## src/rtl/clock_pkg.sv

```systemverilog
// Shared types and constants for the BCD clock blocks (stopwatch, countdown timer).
// MM:SS values are packed as {min_tens, min_ones, sec_tens, sec_ones}.
package clock_pkg;

  typedef enum logic [1:0] {
    IDLE  = 2'd0,
    RUN   = 2'd1,
    PAUSE = 2'd2,
    DONE  = 2'd3
  } sw_state_e;

  typedef logic [3:0] bcd_digit_t;

  localparam bcd_digit_t  SEC_TENS_MAX = 4'd5;
  localparam bcd_digit_t  DIGIT_MAX    = 4'd9;
  localparam logic [15:0] MMSS_ZERO    = 16'h0000;

  // True when every digit is in range for an MM:SS value.
  function automatic logic is_legal_mmss(input logic [15:0] v);
    return (v[15:12] <= DIGIT_MAX) && (v[11:8] <= DIGIT_MAX) &&
           (v[7:4] <= SEC_TENS_MAX) && (v[3:0] <= DIGIT_MAX);
  endfunction

endpackage

```

## src/rtl/bcd_digit_inc.sv

```systemverilog
// One BCD digit of a ripple incrementer: rolls to zero past limit and carries out.
module bcd_digit_inc
  import clock_pkg::*;
(
  input  bcd_digit_t digit,
  input  bcd_digit_t limit,
  input  logic       cin,
  output bcd_digit_t next,
  output logic       cout
);

  logic at_limit;

  assign at_limit = (digit == limit);
  assign cout     = cin & at_limit;

  always_comb begin
    next = digit;
    if (cin) begin
      next = at_limit ? 4'd0 : digit + 4'd1;
    end
  end

endmodule

```

## src/rtl/bcd_stopwatch.sv

```systemverilog
// BCD MM:SS count-up stopwatch with start/stop/clear, lap capture, stop target
// and saturate-or-wrap overflow. The FSM state is exported for observation.
module bcd_stopwatch
  import clock_pkg::*;
#(
  parameter logic [15:0] MAX_TIME = 16'h9959,
  parameter bit          WRAP     = 1'b0
) (
  input  logic        clk,
  input  logic        rst_n,
  input  logic        tick,
  input  logic        start,
  input  logic        stop,
  input  logic        clear,
  input  logic        lap,
  input  logic [15:0] target,
  output logic [15:0] min_sec,
  output logic [15:0] lap_time,
  output logic        running,
  output logic        done,
  output logic        overflow,
  output sw_state_e   state
);

  sw_state_e   state_n;
  logic [15:0] count_q;
  logic [15:0] lap_q;
  logic        done_q;
  logic        ovf_q;
  logic [15:0] inc_val;
  logic [15:0] next_val;
  logic [4:0]  carry;
  logic        tick_en;
  logic        at_max;
  logic        sat_evt;
  logic        wrap_evt;
  logic        hit_evt;
  logic        ovf_n;

  assign carry[0] = 1'b1;

  bcd_digit_inc u_sec_ones (
    .digit(count_q[3:0]),   .limit(DIGIT_MAX),    .cin(carry[0]),
    .next (inc_val[3:0]),   .cout (carry[1])
  );
  bcd_digit_inc u_sec_tens (
    .digit(count_q[7:4]),   .limit(SEC_TENS_MAX), .cin(carry[1]),
    .next (inc_val[7:4]),   .cout (carry[2])
  );
  bcd_digit_inc u_min_ones (
    .digit(count_q[11:8]),  .limit(DIGIT_MAX),    .cin(carry[2]),
    .next (inc_val[11:8]),  .cout (carry[3])
  );
  bcd_digit_inc u_min_tens (
    .digit(count_q[15:12]), .limit(DIGIT_MAX),    .cin(carry[3]),
    .next (inc_val[15:12]), .cout (carry[4])
  );

  // The chain's final carry only fires at 99:59, which is never below MAX_TIME.
  assign at_max   = (count_q == MAX_TIME) || carry[4];
  assign tick_en  = (state == RUN) && tick;
  assign sat_evt  = tick_en && at_max && !WRAP;
  assign wrap_evt = tick_en && at_max && WRAP;
  assign next_val = at_max ? (WRAP ? MMSS_ZERO : count_q) : inc_val;
  assign hit_evt  = tick_en && !at_max && (target != MMSS_ZERO) &&
                    is_legal_mmss(target) && (inc_val == target);
  assign ovf_n    = WRAP ? wrap_evt : (ovf_q | sat_evt);

  always_ff @(posedge clk or negedge rst_n) begin
    if (!rst_n) begin
      state <= IDLE;
    end else begin
      state <= state_n;
    end
  end

  // Clear beats stop beats start; a stop racing a target hit still lands in DONE.
  always_comb begin
    state_n = state;
    case (state)
      IDLE:    if (start && !stop) state_n = RUN;
      RUN: begin
        if (sat_evt || hit_evt) state_n = DONE;
        else if (stop)          state_n = PAUSE;
      end
      PAUSE:   if (start && !stop) state_n = RUN;
      DONE:    state_n = DONE;
      default: state_n = IDLE;
    endcase
    if (clear) state_n = IDLE;
  end

  always_ff @(posedge clk or negedge rst_n) begin
    if (!rst_n) begin
      count_q <= MMSS_ZERO;
      lap_q   <= MMSS_ZERO;
      done_q  <= 1'b0;
      ovf_q   <= 1'b0;
    end else if (clear) begin
      count_q <= MMSS_ZERO;
      lap_q   <= MMSS_ZERO;
      done_q  <= 1'b0;
      ovf_q   <= 1'b0;
    end else begin
      if (tick_en) count_q <= next_val;
      if (lap && (state != IDLE)) lap_q <= count_q;
      done_q <= done_q | hit_evt;
      ovf_q  <= ovf_n;
    end
  end

  assign min_sec  = count_q;
  assign lap_time = lap_q;
  assign done     = done_q;
  assign overflow = ovf_q;
  assign running  = (state == RUN);

endmodule

```

## config.mk

```make
export PLATFORM = ihp-sg13g2
export DESIGN_NAME = bcd_stopwatch
export DESIGN_NICKNAME = d
export VERILOG_FILES = /design/src/rtl/clock_pkg.sv /design/src/rtl/bcd_digit_inc.sv /design/src/rtl/bcd_stopwatch.sv
export SDC_FILE = /design/constraint.sdc
export NUM_CORES = 1
export LEC_CHECK = 0
export CORE_AREA = 18 18 107 154
export CTS_BUF_LIST = sg13g2_buf_16
export DETAILED_ROUTE_END_ITERATION = 16
export DIE_AREA = 0 0 125 172
export DONT_BUFFER_PORTS = 1
export GPL_TIMING_DRIVEN = 0
export HOLD_SLACK_MARGIN = 0.12
export PLACE_DENSITY_LB_ADDON = 0.1
export SYNTH_ARGS = -nofsm -noshare
export SYNTH_HDL_FRONTEND = slang
export SYNTH_SLANG_ARGS = --single-unit
```

## constraint.sdc

```tcl
create_clock -name clk -period 2.2 [get_ports clk]
set_input_delay 0.11 -clock clk [delete_from_list [all_inputs] [get_ports clk]]
set_output_delay 0.11 -clock clk [all_outputs]
set_load 0.01 [all_outputs]
```

## ihp-sg13g2_excerpts/config.mk

```make
# Excerpt of ihp-sg13g2/config.mk
# A value set with ?= is a default, which the design's own settings replace.
export DONT_USE_CELLS += \
sg13g2_lgcp_1 \
sg13g2_sighold \
sg13g2_slgcp_1 \
sg13g2_dfrbp_2
export MIN_ROUTING_LAYER    ?= Metal2
export MAX_ROUTING_LAYER    ?= Metal5
```

## ihp-sg13g2_excerpts/tech.lef

```lef
# Excerpt of ihp-sg13g2/lef/sg13g2_tech.lef
LAYER Metal1
  TYPE ROUTING ;
  DIRECTION HORIZONTAL ;
  PITCH 0.42 ;
  WIDTH 0.16 ;
END Metal1
LAYER Metal2
  TYPE ROUTING ;
  DIRECTION VERTICAL ;
  PITCH 0.48 ;
  WIDTH 0.20 ;
END Metal2
LAYER Metal3
  TYPE ROUTING ;
  DIRECTION HORIZONTAL ;
  PITCH 0.42 ;
  WIDTH 0.20 ;
END Metal3
LAYER Metal4
  TYPE ROUTING ;
  DIRECTION VERTICAL ;
  PITCH 0.48 ;
  WIDTH 0.20 ;
END Metal4
LAYER Metal5
  TYPE ROUTING ;
  DIRECTION HORIZONTAL ;
  PITCH 0.42 ;
  WIDTH 0.20 ;
END Metal5
# Excerpt of ihp-sg13g2/lef/sg13g2_stdcell.lef
SITE CoreSite
  CLASS CORE ;
  SIZE 0.48 BY 3.78 ;
END CoreSite
```

## ihp-sg13g2_excerpts/setRC.tcl

```tcl
# Excerpt of ihp-sg13g2/setRC.tcl
# Resistance in kohm and capacitance in pF, per um of wire. Final timing uses extracted values instead.
set_layer_rc -layer Metal2 -resistance 2.53519E-03 -capacitance 1.69121E-04
set_layer_rc -layer Metal3 -resistance 1.54329E-03 -capacitance 1.82832E-04
set_layer_rc -layer Metal4 -resistance 6.31424E-04 -capacitance 1.66454E-04
set_layer_rc -layer Metal5 -resistance 6.84051E-04 -capacitance 8.57431E-05
set_wire_rc -signal -resistance 2.07259E-03 -capacitance 1.73072E-04
set_wire_rc -clock -resistance 2.48603E-03 -capacitance 1.44812E-04
```

## ihp-sg13g2_excerpts/cells.lib

```liberty
/* Parts of the Liberty data used for synthesis and timing (excerpt, values as in the source). It
   holds, for a selection of cell families, the type with the most instances after synthesis. It
   also covers part of the worst setup path after layout. Delay tables are given for some arcs of
   that path, cut to the rows and columns near its slews and loads. Where several tables fit an
   arc's edges, the slowest sets its delay; tables that set no delay on this path are left out.
   Further tables are examples, with their first few index points only. Everything else is left out.
   */
/* ihp-sg13g2/lib/sg13g2_stdcell_typ_1p20V_25C.lib */
library (sg13g2_stdcell_typ_1p20V_25C) {
  delay_model : table_lookup;
  capacitive_load_unit (1,pf);
  leakage_power_unit : "1pW";
  time_unit : "1ns";
  voltage_unit : "1V";
  nom_temperature : 25;
  nom_voltage : 1.2;
  operating_conditions (sg13g2_stdcell_typ_1p20V_25C) {
    process : 1;
    temperature : 25;
    voltage : 1.2;
  }
  power_lut_template (POWER_7x7ds1) {
    variable_1 : input_transition_time;
    variable_2 : total_output_net_capacitance;
  }
  lu_table_template (TIMING_DELAY_7x7ds1) {
    variable_1 : input_net_transition;
    variable_2 : total_output_net_capacitance;
  }
  power_lut_template (passive_POWER_7x1ds1) {
    variable_1 : input_transition_time;
  }
  cell (sg13g2_a21oi_1) {
    area : 9.072;
    cell_leakage_power : 114.477;
    pin (Y) {
      direction : "output";
      function : "!((A1*A2)+B1)";
      internal_power () {
        related_pin : "B1";
        rise_power (POWER_7x7ds1) {
          index_1 ("0.0186, 0.0966");
          index_2 ("0.001, 0.0234, 0.039");
          values ( \
            "0.00220478, 0.00264468, 0.0026041", \
            "0.00214634, 0.00240001, 0.00244723" \
          );
        }
      }
    }
    pin (A1) {
      direction : "input";
      capacitance : 0.00301392;
    }
    pin (A2) {
      direction : "input";
      capacitance : 0.00304949;
    }
    pin (B1) {
      direction : "input";
      capacitance : 0.00287829;
    }
  }
  cell (sg13g2_a221oi_1) {
    area : 14.5152;
    pin (Y) {
      direction : "output";
      function : "!((A1*A2)+(B1*B2)+C1)";
      timing () {
        related_pin : "A2";
        timing_sense : negative_unate;
        timing_type : combinational;
        when : "(A1 * B1 * !B2 * !C1)";
        cell_rise (TIMING_DELAY_7x7ds1) {
          index_1 ("0.0186, 0.0966");
          index_2 ("0.001, 0.0234");
          values ( \
            "0.118621, 0.318279", \
            "0.148888, 0.349803" \
          );
        }
      }
    }
    pin (A1) {
      direction : "input";
      capacitance : 0.00296655;
    }
    pin (A2) {
      direction : "input";
      capacitance : 0.00300247;
    }
    pin (B1) {
      direction : "input";
      capacitance : 0.00292453;
    }
    pin (B2) {
      direction : "input";
      capacitance : 0.00302059;
    }
    pin (C1) {
      direction : "input";
      capacitance : 0.0028559;
    }
  }
  cell (sg13g2_buf_8) {
    area : 23.5872;
    pin (X) {
      direction : "output";
      function : "A";
      timing () {
        related_pin : "A";
        timing_sense : positive_unate;
        timing_type : combinational;
        cell_fall (TIMING_DELAY_7x7ds1) {
          index_1 ("0.0186, 0.0966");
          index_2 ("0.001, 0.1872");
          values ( \
            "0.0630408, 0.128584", \
            "0.100198, 0.166951" \
          );
        }
      }
    }
    pin (A) {
      direction : "input";
      capacitance : 0.00856578;
    }
  }
  cell (sg13g2_dfrbpq_1) {
    area : 48.9888;
    cell_leakage_power : 510.516;
    pin (Q) {
      direction : "output";
      function : "IQ";
      timing () {
        related_pin : "CLK";
        timing_sense : non_unate;
        timing_type : rising_edge;
        cell_fall (TIMING_DELAY_7x7ds1) {
          index_1 ("0.0186, 0.0966");
          index_2 ("0.001, 0.0234");
          values ( \
            "0.154285, 0.209118", \
            "0.191894, 0.246853" \
          );
        }
      }
    }
    pin (CLK) {
      direction : "input";
      capacitance : 0.00276968;
      internal_power () {
        rise_power (passive_POWER_7x1ds1) {
          index_1 ("0.0186, 0.0966");
          values ( \
            "0.0110468, 0.0106605" \
          );
        }
      }
    }
    pin (D) {
      direction : "input";
      capacitance : 0.00141962;
    }
    pin (RESET_B) {
      direction : "input";
      capacitance : 0.00508666;
    }
    ff (IQ,IQN) {
      clear : "RESET_B'";
      clocked_on : "CLK";
      next_state : "D";
    }
  }
  cell (sg13g2_inv_1) {
    area : 5.4432;
    cell_leakage_power : 63.0032;
    pin (Y) {
      direction : "output";
      function : "!(A)";
    }
    pin (A) {
      direction : "input";
      capacitance : 0.00286745;
    }
  }
  cell (sg13g2_nand3_1) {
    area : 9.072;
    pin (Y) {
      direction : "output";
      function : "!(A*B*C)";
      timing () {
        related_pin : "C";
        timing_sense : negative_unate;
        timing_type : combinational;
        cell_fall (TIMING_DELAY_7x7ds1) {
          index_1 ("0.0186, 0.0966, 0.174");
          index_2 ("0.001, 0.0234");
          values ( \
            "0.0571511, 0.192513", \
            "0.0828929, 0.223763", \
            "0.099889, 0.250183" \
          );
        }
      }
    }
    pin (A) {
      direction : "input";
      capacitance : 0.00287977;
    }
    pin (B) {
      direction : "input";
      capacitance : 0.00300949;
    }
    pin (C) {
      direction : "input";
      capacitance : 0.00297917;
    }
  }
  cell (sg13g2_nand4_1) {
    area : 10.8864;
    pin (Y) {
      direction : "output";
      function : "!(A*B*C*D)";
      timing () {
        related_pin : "A";
        timing_sense : negative_unate;
        timing_type : combinational;
        cell_fall (TIMING_DELAY_7x7ds1) {
          index_1 ("0.0966, 0.174, 0.3294");
          index_2 ("0.001, 0.0234");
          values ( \
            "0.0832838, 0.269501", \
            "0.101703, 0.302745", \
            "0.128065, 0.362824" \
          );
        }
      }
    }
    pin (A) {
      direction : "input";
      capacitance : 0.00287103;
    }
    pin (B) {
      direction : "input";
      capacitance : 0.00301034;
    }
    pin (C) {
      direction : "input";
      capacitance : 0.00302907;
    }
    pin (D) {
      direction : "input";
      capacitance : 0.00299934;
    }
  }
  cell (sg13g2_nor2_1) {
    area : 7.2576;
    cell_leakage_power : 82.9235;
    pin (Y) {
      direction : "output";
      function : "!(A+B)";
    }
    pin (A) {
      direction : "input";
      capacitance : 0.00304068;
    }
    pin (B) {
      direction : "input";
      capacitance : 0.00291906;
    }
  }
  cell (sg13g2_nor2b_2) {
    area : 12.7008;
    pin (Y) {
      direction : "output";
      function : "!(A+!B_N)";
      timing () {
        related_pin : "A";
        timing_sense : negative_unate;
        timing_type : combinational;
        cell_rise (TIMING_DELAY_7x7ds1) {
          index_1 ("0.0186, 0.0966, 0.174");
          index_2 ("0.001, 0.0468, 0.078");
          values ( \
            "0.0307219, 0.166918, 0.257092", \
            "0.0513053, 0.202243, 0.292557", \
            "0.0617032, 0.235822, 0.327424" \
          );
        }
      }
    }
    pin (A) {
      direction : "input";
      capacitance : 0.00567165;
    }
    pin (B_N) {
      direction : "input";
      capacitance : 0.00268047;
    }
  }
  cell (sg13g2_o21ai_1) {
    area : 9.072;
    cell_leakage_power : 126.64;
    pin (Y) {
      direction : "output";
      function : "!((A1+A2)*B1)";
      timing () {
        related_pin : "A1";
        timing_sense : negative_unate;
        timing_type : combinational;
        cell_rise (TIMING_DELAY_7x7ds1) {
          index_1 ("0.0186, 0.0966");
          index_2 ("0.001, 0.0234, 0.039");
          values ( \
            "0.0668415, 0.223627, 0.330984", \
            "0.0953483, 0.256032, 0.363672" \
          );
        }
      }
    }
    pin (A1) {
      direction : "input";
      capacitance : 0.00337155;
    }
    pin (A2) {
      direction : "input";
      capacitance : 0.0033406;
    }
    pin (B1) {
      direction : "input";
      capacitance : 0.00320963;
    }
  }
}
```

### Yosys cells after proc, flatten, opt, wreduce, memory -nomap -nowiden

Index checks and enable logic that the tools add are counted.

* register bits after elaboration: 36
* input port bits: 23
* output and inout bits: 37
* logic and storage cells: 72

* add/subtract/negate cells: 4
* magnitude comparators: 4
* equality and inequality tests: 12
* multiplexer cells: 19
* bitwise gates (word level): 5
* reductions and logical operators: 23

Operator list (count)
* $mux W16: 5
* $mux W4: 7
* $add A4 B1 Y4 const B: 4
* $eq A16 B16 Y1: 1
* $eq A16 B16 Y1 const B: 1
* $reduce_bool A16 Y1: 1
* $eq A4 B4 Y1 const B: 3
* $le A4 B4 Y1 const B: 3
* $logic_and A1 B1 Y1: 11
* $mux W2: 4
* $pmux W2 S3: 1
* $reduce_bool A2 Y1: 3
* $eq A2 B2 Y1 const B: 2
* $eq A4 B3 Y1 const B: 1
* $le A4 B3 Y1 const B: 1
* $ne A4 B3 Y1 const B: 1
* $reduce_and A2 Y1: 2
* $and A1 B1 Y1: 3
* $ne A3 B1 Y1 const B: 1
* $eq A2 B1 Y1 const B: 1
* $logic_not A1 Y1: 2
* $logic_not A2 Y1: 1
* $logic_or A1 B1 Y1: 2
* $mux W1: 2
* other kinds (3): 4

### Depth between registers and ports, before layout

* depth after elaboration: 14
* mapped depth: 10

### Cells and area by module

From an unflattened synthesis, not the netlist that was laid out.

* cell total of the unflattened synthesis: 280
* area total of the unflattened synthesis: 4256.0 µm²

By module, submodules not included
* bcd_stopwatch: times used 1, cells an instance 192, area an instance 3377.8 µm², sequential area each 1763.6 µm²
* bcd_digit_inc: times used 4, cells an instance 22, area an instance 219.5 µm², sequential area each 0.0 µm²

### Worst setup path after synthesis

Ideal clock, no wire load.

* path type: register to register
* from: register count_q[6] (netlist: min_sec[6])
* to: register done_q (netlist: done)
* arrival: 1284 ps
* data required time: 2070 ps
* path slack: 786 ps
* stages on the path, launching flop included: 9
* buffers on the path: 1
* period minus slack after synthesis: 1414 ps
* path through: dfrbpq_1 -> buf_16 -> nor2b_2 -> nand4_1 -> nor4_2 -> nor4_1 -> nor4_2 -> nand4_1 -> o21ai_1

* cells in the longest elaborated chain, start to end: 12

Ends and longest elaborated chain
* start, declared: RTL line bcd_stopwatch.sv:26 `logic [15:0] count_q;`
* start signal, assigned: RTL line bcd_stopwatch.sv:105 `if (tick_en) count_q <= next_val;`
* branches (longest 9 deep; another with $add A4 B1 Y4)
* $logic_and A1 B1 Y1 (*): RTL line bcd_stopwatch.sv:66 `is_legal_mmss(target) && (inc_val == target);`
* $or A1 B1 Y1 (*): RTL line bcd_stopwatch.sv:107 `done_q <= done_q | hit_evt;`
* $mux W1 (*): RTL line bcd_stopwatch.sv:99 `end else if (clear) begin`
* end signal, assigned: RTL line bcd_stopwatch.sv:107
* end, declared: RTL line bcd_stopwatch.sv:28 `logic done_q;`

Every way passes the cells marked *.
A chain may end at the register's enable or synchronous reset.

### Worst setup path after layout

* from: register count_q[2] (netlist: min_sec[2])
* to: register state[1]

* cells in the longest elaborated chain, start to end: 14

Ends and longest elaborated chain
* branches (longest 10 deep; another with $add A4 B1 Y4)
* $logic_or A1 B1 Y1 (*): RTL line bcd_stopwatch.sv:83 `if (sat_evt || hit_evt) state_n = DONE;`
* $mux W2: RTL line bcd_stopwatch.sv:83
* $pmux W2 S3: RTL line bcd_stopwatch.sv:80 `case (state)`
* $mux W2: RTL line bcd_stopwatch.sv:90 `if (clear) state_n = IDLE;`
* end signal, assigned: RTL line bcd_stopwatch.sv:73 `state <= state_n;`
* end, declared: RTL line bcd_stopwatch.sv:22 `output sw_state_e state`

Marked as above.

### The excerpt's cells in the synthesized netlist

Instances and area
* dfrbpq_1: count 36, total area 1763.6 µm²
* inv_1: count 28, total area 152.4 µm²
* nor2_1: count 23, total area 166.9 µm²
* a21oi_1: count 21, total area 190.5 µm²
* o21ai_1: count 19, total area 172.4 µm²
* nand4_1: count 10, total area 108.9 µm²
* nand3_1: count 10, total area 90.7 µm²
* a221oi_1: count 5, total area 72.6 µm²
* buf_8: count 4, total area 94.3 µm²
* nor2b_2: count 3, total area 38.1 µm²
* types not in the excerpt (24): count 145, total area 1639.5 µm²
* total: count 304, total area 4489.9 µm²

### Worst setup path after layout, arc by arc

Loads are pin plus wire capacitance. Wire resistance can move a delay away from a plain table lookup.

* path type: register to register
* clock arrival at the launching flip-flop: 0.1597 ns

Arcs
* dfrbpq_1: timing arc CLK->Q, edges rise->fall, input wire delay 0.0000 ns, input transition 0.0223 ns, fanout 2, load capacitance 0.0226 pF, cell delay 0.2089 ns
* buf_8: timing arc A->X, edges fall->fall, input wire delay 0.0002 ns, input transition 0.0766 ns, fanout 2, load capacitance 0.0090 pF, cell delay 0.0935 ns
* buf_1: timing arc A->X, edges fall->fall, input wire delay 0.0000 ns, input transition 0.0211 ns, fanout 8, load capacitance 0.0418 pF, cell delay 0.1499 ns
* nor2b_2: timing arc A->Y, edges fall->rise, input wire delay 0.0003 ns, input transition 0.1339 ns, fanout 5, load capacitance 0.0219 pF, cell delay 0.1300 ns
* nand3_1: timing arc C->Y, edges rise->fall, input wire delay 0.0002 ns, input transition 0.1193 ns, fanout 1, load capacitance 0.0032 pF, cell delay 0.1023 ns
* buf_2: timing arc A->X, edges fall->fall, input wire delay 0.0000 ns, input transition 0.0806 ns, fanout 2, load capacitance 0.0212 pF, cell delay 0.1173 ns
* buf_1: timing arc A->X, edges fall->fall, input wire delay 0.0001 ns, input transition 0.0455 ns, fanout 8, load capacitance 0.0469 pF, cell delay 0.1714 ns
* nor2_1: timing arc A->Y, edges fall->rise, input wire delay 0.0015 ns, input transition 0.1498 ns, fanout 4, load capacitance 0.0239 pF, cell delay 0.2256 ns
* a22oi_1: timing arc B2->Y, edges rise->fall, input wire delay 0.0002 ns, input transition 0.2133 ns, fanout 1, load capacitance 0.0058 pF, cell delay 0.1096 ns
* a221oi_1: timing arc A2->Y, edges fall->rise, input wire delay 0.0000 ns, input transition 0.0947 ns, fanout 1, load capacitance 0.0064 pF, cell delay 0.1967 ns
* nand4_1: timing arc A->Y, edges rise->fall, input wire delay 0.0001 ns, input transition 0.1467 ns, fanout 1, load capacitance 0.0031 pF, cell delay 0.1139 ns
* buf_2: timing arc A->X, edges fall->fall, input wire delay 0.0000 ns, input transition 0.0922 ns, fanout 3, load capacitance 0.0184 pF, cell delay 0.1189 ns
* o21ai_1: timing arc A1->Y, edges fall->rise, input wire delay 0.0004 ns, input transition 0.0416 ns, fanout 1, load capacitance 0.0032 pF, cell delay 0.0905 ns

* arrival: 1.9911 ns
* data required time: 2.2314 ns
* path slack: 0.2402 ns

==> results.json <==
{
  "holdCritPathClass": "in2reg",
  "grt_use_total": 0.0774,
  "drt-pass1-iter-count": 4,
  "initial_utilization": 0.384,
  "num_vias": 2333,
  "root_buffer": "buf_16",
  "required_ns": 2.23,
  "grt_max_degree": 37,
  "fanout_violations": 0,
  "rsz0062_at_grt": "no",
  "antenna_cells": 0,
  "worst_slew_pin_slew_ns": 0.299,
  "crit_path_start_kind": "register",
  "finalCoreUtilization": 0.438,
  "syn_inst": 304,
  "synth-seq-cells": 36,
  "finalPower_uw": 1840,
  "path_clk_slew_ns": 0.02,
  "dp_hpwl_microns": 8990,
  "io_pins": 60,
  "hold_viol": 0,
  "skew_ns": 0.00299,
  "cts.sinks": 36,
  "finalCritPeriodShare": 0.891,
  "routabilityCongestion": 0.513,
  "crit_fanout": 8,
  "fin_ws_ns": 0.240,
  "end_kind": "register",
  "avgSynthCellArea_sq_um": 14.8,
  "drt_iter0_markers": 140,
  "wl_metal4_microns": 392,
  "vdd_drop_max_mv": 5.88,
  "rows": 35,
  "fin_setup_tns_ns": 0,
  "cts_tree": "done",
  "maxCapViolations": 0,
  "dr.max_layer_used": "Metal5",
  "tapCellCount": 0,
  "grt_pass1_vias": 2338,
  "numCtsBuffers": 9,
  "cts_resized": 0,
  "status": "finished clean",
  "slew_headroom": 0.881,
  "dp_slack_ns": 0.181,
  "die_w_microns": 125,
  "syn_nets": 327,
  "io_buffers": 0,
  "place_area_sq_mm": 0.00461,
  "yosysSeqAreaShare": 0.393,
  "gr-total-overflow": 0,
  "grt_pass1_wl_microns": 17500,
  "grt_antenna_before_repair": 0,
  "wl_metal3_microns": 5150,
  "fmax_mhz": 510,
  "clock_tree.htree_level_count": 3,
  "drv_slew": 0,
  "fin_nets": 363,
  "drive_above_1_share": 0.0965,
  "post_drt_wl_per_cell_microns": 34.9,
  "cts_buffer_depth": 2,
  "power_leakage_uw": 0.436,
  "totalWireLength_microns": 11900,
  "synthDistinctLibCells": 34,
  "die-area_sq_mm": 0.0215,
  "fin_area_sq_mm": 0.00512,
  "critPathArrivalTime_ns": 1.99,
  "power_density_mw_per_mm2": 360,
  "wl_metal2_microns": 6330,
  "drc": 0,
  "routed_via_density": 6.82,
  "drtAntennaViolNets": 0,
  "critPathKind": "reg2reg",
  "die_height_microns": 172,
  "netlist_area_sq_mm": 0.00449,
  "clk_latency_ns": 0.16,
  "area_growth_pct": 14.1,
  "ys_warn_count": 1,
  "core_sq_mm": 0.0117,
  "setup_viol": 0,
  "finalCriticalPeriod_ns": 1.96
}
==> cells in the mapped netlist <==
cell type  number  area (sq um)
a221oi_1        5          72.6
buf_1           7          50.8
nand4_1        10           109
nor2b_1         9          81.6
nor3_1         11          99.8
dfrbpq_1       36          1760
mux2_1          4          72.6
nor2_1         23           167
nor4_1         11           120
nand3b_1        4          50.8
buf_8           4          94.3
xnor2_1        11           160
nor2b_2         3          38.1
buf_2           7          63.5
a21oi_2         1          14.5
a22oi_1        20           217
a21o_1          2          25.4
nand2_1        17           123
and3_1          2          25.4
o21ai_1        19           172
inv_1          28           152
and3_2          1          12.7
and2_1          3          27.2
a21oi_1        21           191
nand3_1        10          90.7
or3_1           1          12.7
and4_1          4          58.1
nor3_2          1          16.3
buf_16          1          45.4
buf_4           2          29.0
nor4_2          3          65.3
nand2b_1       10          90.7
or2_1           2          18.1
xor2_1         11           160
==> stage by stage <==
stage          hold slack, ns  instances
2_1_floorplan           0.207        304
3_3_place_gp            0.226        304
3_5_place_dp            0.225        320
4_1_cts                 0.155        335
5_1_grt                 0.168        342
6_report                0.165        342
==> cell type report <==
| type | count | area [sq um] |
|---|---|---|
| Sequential cell | 36 | 1760 |
| Fill cell | 734 | 6560 |
| Multi-Input combinational cell | 219 | 2290 |
| Clock buffer | 9 | 408 |
| Clock inverter | 4 | 21.8 |
| Inverter | 28 | 152 |
| Buffer | 21 | 283 |
| Timing Repair Buffer | 25 | 201 |
==> metal layers <==
layer / vias to the layer above / GRT usage
Metal1: 1176 / -
Metal2: 1095 / 0.211
Metal3: 58 / 0.111
Metal4: 4 / 0.000893
Metal5: - / 0
==> power by group <==
part	switching, uW	total (uW)	internal [uW]
logic	64.2	97.2	32.9
clock network	244	843	599
registers	5.60	901	896
total	314	1840	1530
==> worst max-delay path: stages (launching register included) <==
cell	delay (ns)
dfrbpq_1	0.21
buf_8	0.09
buf_1	0.15
nor2b_2	0.13
nand3_1	0.10
buf_2	0.12
buf_1	0.17
nor2_1	0.23
a22oi_1	0.11
a221oi_1	0.20
nand4_1	0.11
buf_2	0.12
o21ai_1	0.09
==> cell families after synthesis <==
| family | count (synthesis) | share of synthesized area |
|---|---|---|
| simple gates | 125 | 0.269 |
| compound gates | 68 | 0.154 |
| buf+inv | 49 | 0.0970 |
| flops | 36 | 0.393 |
| xor+xnor | 22 | 0.0711 |
| mux | 4 | 0.0162 |
==> repair_timing <==
item	in CTS	in global routing
hold buffers	2	0
hold endpoints to repair	38	0
endpoints found under the setup margin	0	3
setup buffers	0	1
==> flip-flops by register name, summed over array words and instances, names as in the netlist <==
register,count
min_sec,16
overflow,1
done,1
lap_time,16
state,2
==> cell usage in the layout (no fill, tap or decap), types with 3 or more instances in the layout <==
cell	Yosys	final
nor2b_2	3	3
mux2_1	4	4
buf_2	7	8
a22oi_1	20	20
a221oi_1	5	5
and4_1	4	4
nor4_1	11	11
nand3b_1	4	4
nor3_1	11	11
buf_8	4	4
nand2b_1	10	10
o21ai_1	19	19
nand2_1	17	17
xnor2_1	11	11
nand4_1	10	10
inv_1	28	32
buf_1	7	29
and2_1	3	3
xor2_1	11	11
nor2b_1	9	9
nor2_1	23	23
nand3_1	10	10
a21oi_1	21	21
dfrbpq_1	36	36
nor4_2	3	3
buf_16	1	10
==> final timing paths <==
path | endpoint | startpoint | cells after the start | slack, ns
worst max-delay path | state[1] | min_sec[2] | 12 | 0.24
worst min-delay path | state[0] | target[11] | 3 | 0.16
worst max register to register | state[1] | min_sec[2] | 12 | 0.24
worst min register to register | overflow | overflow | 2 | 0.31
max in group asynchronous | lap_time[7] | rst_n | 3 | 1.22
min in group asynchronous | overflow | rst_n | 2 | 0.65
No activity file was read; power rests on OpenSTA's default activity.
